==> config.mk <==
export PLATFORM = ihp-sg13g2
export DESIGN_NAME = tick_serial_tx
export DESIGN_NICKNAME = d
export VERILOG_FILES = /design/src/rtl/tick_tx_pkg.sv /design/src/rtl/tick_serial_tx.sv
export SDC_FILE = /design/constraint.sdc
export NUM_CORES = 1
export LEC_CHECK = 0
export ABC_AREA = 0
export BUFFER_PORTS_ARGS = -buffer_cell sg13g2_buf_4
export CAP_MARGIN = 20
export CORE_AREA = 18 18 81 84
export DETAILED_ROUTE_END_ITERATION = 10
export DIE_AREA = 0 0 99 102
export HOLD_SLACK_MARGIN = 0.12
export PLACE_DENSITY = 0.8
export SYNTH_ARGS = -nofsm -noshare
export SYNTH_HDL_FRONTEND = slang
export SYNTH_SLANG_ARGS = --single-unit
==> constraint.sdc <==
create_clock -name clk -period 2.3 [get_ports clk]
set_clock_uncertainty 0.05 [all_clocks]
set_input_delay 0.345 -clock clk [delete_from_list [all_inputs] [get_ports clk]]
set_output_delay 0.345 -clock clk [all_outputs]
set_load 0.01 [all_outputs]
==> src/rtl/tick_tx_pkg.sv <==
// Shared types for the tick-paced serial transmitter.
package tick_tx_pkg;

    typedef enum logic [2:0] {
        IDLE  = 3'd0,
        ARM   = 3'd1,
        START = 3'd2,
        DATA  = 3'd3,
        STOP  = 3'd4
    } state_t;

    localparam logic IDLE_LEVEL = 1'b1;

endpackage

==> src/rtl/tick_serial_tx.sv <==
// Tick-paced serial frame transmitter: start bit, DATA_W bits LSB-first, STOP_BITS stop bits.
// Each line level lasts one tick interval; tx and frame_done come straight from flops.
module tick_serial_tx
    import tick_tx_pkg::*;
#(
    parameter int unsigned DATA_W    = 8,
    parameter int unsigned STOP_BITS = 1
) (
    input  logic              clk,
    input  logic              rst,
    input  logic              tick,
    input  logic [DATA_W-1:0] data_in,
    input  logic              data_valid,
    output logic              data_ready,
    output logic              tx,
    output logic              busy,
    output logic              frame_done
);

    localparam int unsigned BIT_W  = $clog2(DATA_W);
    localparam int unsigned STOP_W = 2;

    if (DATA_W < 2 || STOP_BITS < 1 || STOP_BITS > 2) begin : g_param_check
        $error("tick_serial_tx: DATA_W must be >= 2 and STOP_BITS must be 1 or 2");
    end

    state_t            state;
    logic [DATA_W-1:0] shift_reg;
    logic [BIT_W-1:0]  bit_cnt;
    logic [STOP_W-1:0] stop_cnt;
    logic              accept;

    // Ready is forced low while reset is asserted, independent of the clock.
    assign data_ready = (state == IDLE) && !rst;
    assign accept     = data_valid && data_ready;

    // Next line level is computed alongside the state so tx is a plain flop output.
    always_ff @(posedge clk or posedge rst) begin
        if (rst) begin
            state      <= IDLE;
            shift_reg  <= '0;
            bit_cnt    <= '0;
            stop_cnt   <= '0;
            tx         <= IDLE_LEVEL;
            busy       <= 1'b0;
            frame_done <= 1'b0;
        end else begin
            frame_done <= 1'b0;
            case (state)
                IDLE: begin
                    tx <= IDLE_LEVEL;
                    if (accept) begin
                        shift_reg <= data_in;
                        bit_cnt   <= '0;
                        stop_cnt  <= '0;
                        busy      <= 1'b1;
                        state     <= ARM;
                    end
                end
                ARM: begin
                    if (tick) begin
                        tx    <= 1'b0;
                        state <= START;
                    end
                end
                START: begin
                    if (tick) begin
                        bit_cnt <= '0;
                        tx      <= shift_reg[0];
                        state   <= DATA;
                    end
                end
                DATA: begin
                    if (tick) begin
                        shift_reg <= {1'b0, shift_reg[DATA_W-1:1]};
                        if (bit_cnt == BIT_W'(DATA_W - 1)) begin
                            // Counter holds at its last value so it never wraps.
                            tx    <= IDLE_LEVEL;
                            state <= STOP;
                        end else begin
                            bit_cnt <= bit_cnt + 1'b1;
                            tx      <= shift_reg[1];
                        end
                    end
                end
                STOP: begin
                    if (tick) begin
                        if (stop_cnt == STOP_W'(STOP_BITS - 1)) begin
                            busy       <= 1'b0;
                            frame_done <= 1'b1;
                            state      <= IDLE;
                        end else begin
                            stop_cnt <= stop_cnt + 1'b1;
                        end
                    end
                end
                default: begin
                    tx    <= IDLE_LEVEL;
                    busy  <= 1'b0;
                    state <= IDLE;
                end
            endcase
        end
    end

endmodule

==> results of run 1 <==
worst max-delay path by stage:
| stage | start | end | slack [ns] | cells after the start |
|---|---|---|---|---|
| after floorplan | tick | shift_reg[7] | 1.19 | 4 |
| after global placement | state[0] | shift_reg[4] | 1.02 | 6 |
| after detailed placement | state[0] | shift_reg[4] | 0.98 | 6 |
| after CTS | state[0] | shift_reg[4] | 0.98 | 6 |
| after global routing | state[0] | shift_reg[4] | 0.87 | 6 |
| final | state[0] | shift_reg[4] | 0.98 | 6 |
worst register-to-register path, stage by stage, from the launching register on:
cell and delay (ns):
dfrbpq_1 0.24, buf_1 0.18, nand2_1 0.12, nor2_2 0.10, buf_1 0.20, mux2_1 0.21
mux2_1 0.12
per-layer routing:
metal   wire length, um  GRT usage  vias up
Metal2             1720      0.125      333
Metal4               39          0        0
Metal3             1330     0.0695        9
Metal5                0          0        -
Metal1                -          -      430
per-stage QoR:
| stage | cells | setup WS, ns | total power [uW] |
|---|---|---|---|
| 2_1_floorplan | 106 | 1.19 | 877 |
| 3_3_place_gp | 124 | 1.02 | 926 |
| 3_5_place_dp | 124 | 0.981 | 944 |
| 4_1_cts | 130 | 0.976 | 1050 |
| 5_1_grt | 130 | 0.868 | 1100 |
| 6_report | 130 | 0.981 | 1050 |
cell families after synthesis:
| logic type | count (synthesis) |
|---|---|
| flops | 19 |
| compound gates | 22 |
| buf+inv | 11 |
| simple gates | 38 |
| mux | 16 |
cells in the mapped netlist:
| library cell | n | area share |
|---|---|---|
| nand2_2 | 2 | 0.011 |
| nor2b_2 | 1 | 0.0067 |
| o21ai_1 | 12 | 0.057 |
| dfrbpq_1 | 19 | 0.49 |
| a21oi_2 | 1 | 0.0076 |
| buf_4 | 1 | 0.0076 |
| buf_1 | 2 | 0.0076 |
| a22oi_1 | 4 | 0.023 |
| buf_16 | 1 | 0.024 |
| or2_1 | 1 | 0.0048 |
| inv_1 | 6 | 0.017 |
| nor4_1 | 1 | 0.0057 |
| mux2_1 | 16 | 0.15 |
| and2_1 | 4 | 0.019 |
| nor3_1 | 5 | 0.024 |
| nor2b_1 | 2 | 0.0096 |
| nor2_1 | 3 | 0.011 |
| nand4_1 | 1 | 0.0057 |
| nand2_1 | 10 | 0.038 |
| buf_8 | 1 | 0.012 |
| nand2b_1 | 4 | 0.019 |
| a21oi_1 | 5 | 0.024 |
| nor2_2 | 2 | 0.011 |
| nand3_1 | 2 | 0.0096 |
cell type report:
class | instances | area share
Sequential cell | 19 | 0.437
Multi-Input combinational cell | 76 | 0.394
Clock buffer | 5 | 0.0213
Inverter | 6 | 0.0153
Clock inverter | 1 | 0.00256
Timing Repair Buffer | 23 | 0.130
power breakdown:
group	internal (uW)	switching, uW	total (uW)
clock network	44.4	67.8	112
logic	157	114	271
registers	605	59.5	664
total	806	241	1050
==> impl_metrics.toml, run 1 <==
[timing]
slew_headroom = 0.896
worstMarginPinSlew_ns = 0.262
finalMaxSlewViolations = 0
post-route-min-period_ns = 1.32
drv_fanout = 0
setup_viol = 0
holdWs_ns = 0.250
hold_viol = 0
rsz0062_at_grt = "false"
setup_tns_ns = 0
fmax_ghz = 0.758
min_period_over_period = 0.573

[final_layout]
area_growth_syn_to_layout_pct = 12.0
drive_above_1_share = 0.200
seq_area_um2 = 931
fin_nets = 143
fillCellCount = 227
fin_area_mm2 = 0.00213
antennaDiodeCount = 0
layout_commonest_cell = "dfrbpq_1"
fin_util = 0.531
largest_reg_flops = 8
multi_input_area_um2 = 838
mostFrequentLayoutCells = "dfrbpq_1 (19), mux2_1 (16), buf_4 (15)"

[worst_setup_path]
worstPathArrival_ns = 1.35
worstPathRequired_ns = 2.33
worst_setup_path_end_kind = "register"
r2r_end = "shift_reg[4]"
reg2regPathDepth = 6
critPathLaunchType = "register"
critPathSlowestCell = "dfrbpq_1"
reg2reg_slack_ns = 0.98
critPathKind = "register to register"
slowest_delay_ns = 0.24
crit_chain = "buf_1, nand2_1, nor2_2, buf_1, mux2_1, mux2_1"
cp_top_family = "buffers and inverters"
crit_buf_inv = 2
path_max_fanout = 7
r2r_start = "state[0]"

[worst_hold_path]
hold-path-endpoint = "tx"
min_delay_path_depth = 2
hold_path_class = "register to register"
hp-start = "tx"

[clocking]
postCtsSetupBuffers = 0
cts_max_path_buffers = 2
cts_tree = "done"
clock_sinks = 19
cts.repair.resized = 0
h-tree-depth = 2
clk_latency_ns = 0.19
clkTransAtPathRegs_ns = 0.05
cts_made_buffers = 5
ctsHoldBuffers = 0
root_buffer = "buf_2"

[power]
power.density_mw_per_mm2 = 492
leakagePower_uw = 0.129
ir_drop_mv = 7.65

[route]
routed_wl_um = 3080
routed_via_density = 5.94
firstDrtPassIters = 4
wire_per_inst_um = 23.7
antenna_left = 0
dr.first_iter.drc_count = 57
drc_errors = 0
vias = 772

[floorplan]
die_y_um = 102
die_x_um = 99
ios = 16
fp-row-count = 17
die_area_mm2 = 0.0101
tap_cells = 0
start_util = 0.474
fp.coreArea_mm2 = 0.00401

[yosys]
yosysUniqueCellTypes = 24
yosys.area_share.simple = 0.177
synth.yosys.seq_area_share = 0.490
ys.warnings.count = 1
syn_area_mm2 = 0.00190
muxShareOfSynthArea = 0.153
synthCells = 106
syn-num-nets = 118
synth_compound_area_frac = 0.112
yosys.area_share.xor_xnor = 0
synth_seq_cells = 19
avgSynthCellArea_um2 = 17.9
synth_comb_area_leader = "simple AND/OR/NAND/NOR gates"

[global_route]
grt_pass1_vias = 829
grt-ovfl-total = 0
grt_pass1_wl_um = 5100
grt_max_degree = 9
antenna_found_initial = 0
track_usage = 0.0472

[placement]
place_area_mm2 = 0.00208
port_buffers = 15
dp_hpwl_um = 2420
routabilityCongestion = 0.537

[job]
maxCapViolCount = 0

[outcome]
status = "finished, final reports clean"
No activity file was read; power rests on OpenSTA's default activity.
==> run 2: changes to the inputs <==
--- a/config.mk
+++ b/config.mk
@@ -5,14 +5,14 @@
 export SDC_FILE = /design/constraint.sdc
 export NUM_CORES = 1
 export LEC_CHECK = 0
-export ABC_AREA = 0
+export ABC_AREA = 1
 export BUFFER_PORTS_ARGS = -buffer_cell sg13g2_buf_4
 export CAP_MARGIN = 20
 export CORE_AREA = 18 18 81 84
 export DETAILED_ROUTE_END_ITERATION = 10
 export DIE_AREA = 0 0 99 102
 export HOLD_SLACK_MARGIN = 0.12
-export PLACE_DENSITY = 0.8
+export PLACE_DENSITY = 0.81
 export SYNTH_ARGS = -nofsm -noshare
 export SYNTH_HDL_FRONTEND = slang
 export SYNTH_SLANG_ARGS = --single-unit
==> constraint.sdc (replaced) <==
create_clock -name clk -period 1.3 [get_ports clk]
set_clock_uncertainty 0.05 [all_clocks]
set_input_delay 0.195 -clock clk [delete_from_list [all_inputs] [get_ports clk]]
set_output_delay 0.195 -clock clk [all_outputs]
set_load 0.01 [all_outputs]
==> run 2 against run 1 <==
Highest routed layer unchanged; largest power group unchanged; synthesized area increased by 2.6%; critical path type is now primary input to register; critical path depth up 2; flip-flop and latch count did not move; setup slack worse by 0.89 ns.
==> impl_metrics.toml, run 2 <==
[outcome]
status = "finished, final reports clean"

[route]
dr.first_iter.drc_count = 122
antenna_left = 0
routed_wl_um = 3520
drc_errors = 0
firstDrtPassIters = 4
routed_via_density = 5.96
vias = 995
wire_per_inst_um = 21.1

[yosys]
synth.yosys.seq_area_share = 0.478
ys.flop_type = "dfrbpq_1"
yosysUniqueCellTypes = 19
ys.warnings.count = 1
avgSynthCellArea_um2 = 14.1
netlist.area_leader.share = 0.478
syn-num-nets = 150
netlist.top_cell.by_area = "dfrbpq_1"
syn_area_mm2 = 0.00195
synthCells = 138
synth.area.top_cells = "dfrbpq_1 (48%), nand2_1 (13%), o21ai_1 (8.4%)"
synth_most_common_cell = "nand2_1"
synthTopCellsByCount = "nand2_1 (36), dfrbpq_1 (19), o21ai_1 (18)"
synth_seq_cells = 19

[timing]
min_period_over_period = 0.929
finalMaxSlewViolations = 0
hold_viol = 0
rsz0062_at_grt = "false"
fmax_ghz = 0.828
worstMarginPinSlew_ns = 0.254
post-route-min-period_ns = 1.21
holdWs_ns = 0.176
setup_viol = 0
setup_tns_ns = 0
slew_headroom = 0.899
drv_fanout = 0

[global_route]
antenna_found_initial = 0
grt_pass1_vias = 950
grt-ovfl-total = 0
grt_pass1_wl_um = 5720
grt_max_degree = 9
track_usage = 0.0527

[clocking]
cts_max_path_buffers = 2
h-tree-depth = 2
cts_made_buffers = 5
root_buffer = "buf_2"
cts_tree = "done"
clock_sinks = 19
clk_latency_ns = 0.19
clkTransAtPathRegs_ns = 0.06

[floorplan]
fp.coreArea_mm2 = 0.00401
die_x_um = 99
fp-row-count = 17
ios = 16
die_area_mm2 = 0.0101
tap_cells = 0
die_y_um = 102
start_util = 0.486

[final_layout]
area_growth_syn_to_layout_pct = 17.1
layout_commonest_cell = "nand2_1"
drive_above_1_share = 0.216
largest_reg_flops = 8
mostFrequentLayoutCells = "nand2_1 (36), dfrbpq_1 (19), o21ai_1 (18)"
fin_nets = 180
fillCellCount = 234
fin_area_mm2 = 0.00228
antennaDiodeCount = 0

[power]
power.density_mw_per_mm2 = 995
ir_drop_mv = 15.9
leakagePower_uw = 0.118

[worst_setup_path]
startpoint = "data_valid"
worst_setup_path_end_kind = "register"
worstPathArrival_ns = 1.22
r2r_start = "state[0]"
critPathKind = "primary input to register"
worstPathRequired_ns = 1.31
critPathLaunchType = "primary input"
path_max_fanout = 8

[worst_hold_path]
hp-start = "rst"
hold_path_class = "primary input to register"

[placement]
port_buffers = 15
dp_hpwl_um = 2630
place_area_mm2 = 0.00217
routabilityCongestion = 0.474

[job]
maxCapViolCount = 0
==> run 2: changes by cell type after synthesis, sizes merged, moves of 2 or more <==
| cell | change |
|---|---|
| nor2b | +5 |
| and2 | -4 |
| mux2 | -16 |
| nand2 | +29 |
| a21oi | -3 |
| nor2 | +8 |
| buf | -2 |
| o21ai | +6 |
| nand3 | +11 |
| nand2b | +5 |
| a22oi | -4 |
| inv | +3 |
| nor3 | -4 |
==> run 2: cell type report <==
cell class	count	area [um2]	area share
inverters	9	61.7	0.0270
multi-input cells	107	916	0.401
flip-flops and latches	19	931	0.408
clock buffers	5	45.4	0.0199
repair buffers	26	323	0.141
clock inverters	1	5.44	0.00238
==> run 2: path summary, 6_finish.rpt <==
check / endpoint / cells after the start / slack [ns]
setup / recovery: shift_reg[7] / 8 / 0.09
hold / removal: busy / 4 / 0.18
setup reg to reg: shift_reg[6] / 7 / 0.13
hold reg to reg: shift_reg[3] / 2 / 0.25
max in group asynchronous: bit_cnt[1] / 3 / 0.64
min in group asynchronous: state[2] / 2 / 0.24
==> run 2: through the flow <==
step	cells	setup slack, ns	total power [uW]	util
finish	167	0.0920	2270	0.569
global route	167	0.0380	2440	0.569
CTS	163	0.0677	2240	0.557
detailed placement	156	0.122	2040	0.541
global placement	156	0.138	2010	0.541
floorplan	138	0.0741	1850	-
==> run 2: power by group <==
group	internal, uW	switching [uW]
registers	1100	105
clock network	78.6	121
logic	363	498
total	1550	724
==> run 2: cell families (layout without fill, tap and decap cells) <==
group | Yosys count | in the layout | synth area share
buffers and inverters | 12 | 41 | 0.0559
AO/OA/AOI/OAI | 21 | 21 | 0.0978
flip-flops | 19 | 19 | 0.478
AND/OR/NAND/NOR | 86 | 86 | 0.369
==> run 2: what timing repair did <==
item                                    CTS  global route
endpoints found under the setup margin    0             6
hold endpoints to repair                  1             1
setup buffers                             0             3
gates resized for setup                   0             2
hold buffers                              1             1
==> run 2: layer usage <==
metal / up-vias / wire length, um / part of all wire / track usage
Metal5: - / 0 / 0 / 0
Metal4: 0 / 147 / 0.042 / 0
Metal3: 33 / 1420 / 0.40 / 0.0751
Metal2: 444 / 1960 / 0.56 / 0.142
Metal1: 518 / - / - / -
==> run 2: worst max-delay path: stages <==
cell           delay (ns)
dlygate4sd3_1        0.36
buf_4                0.10
nand2_1              0.07
nor2b_1              0.10
nor2_2               0.07
nand2_2              0.09
buf_2                0.14
o21ai_1              0.10
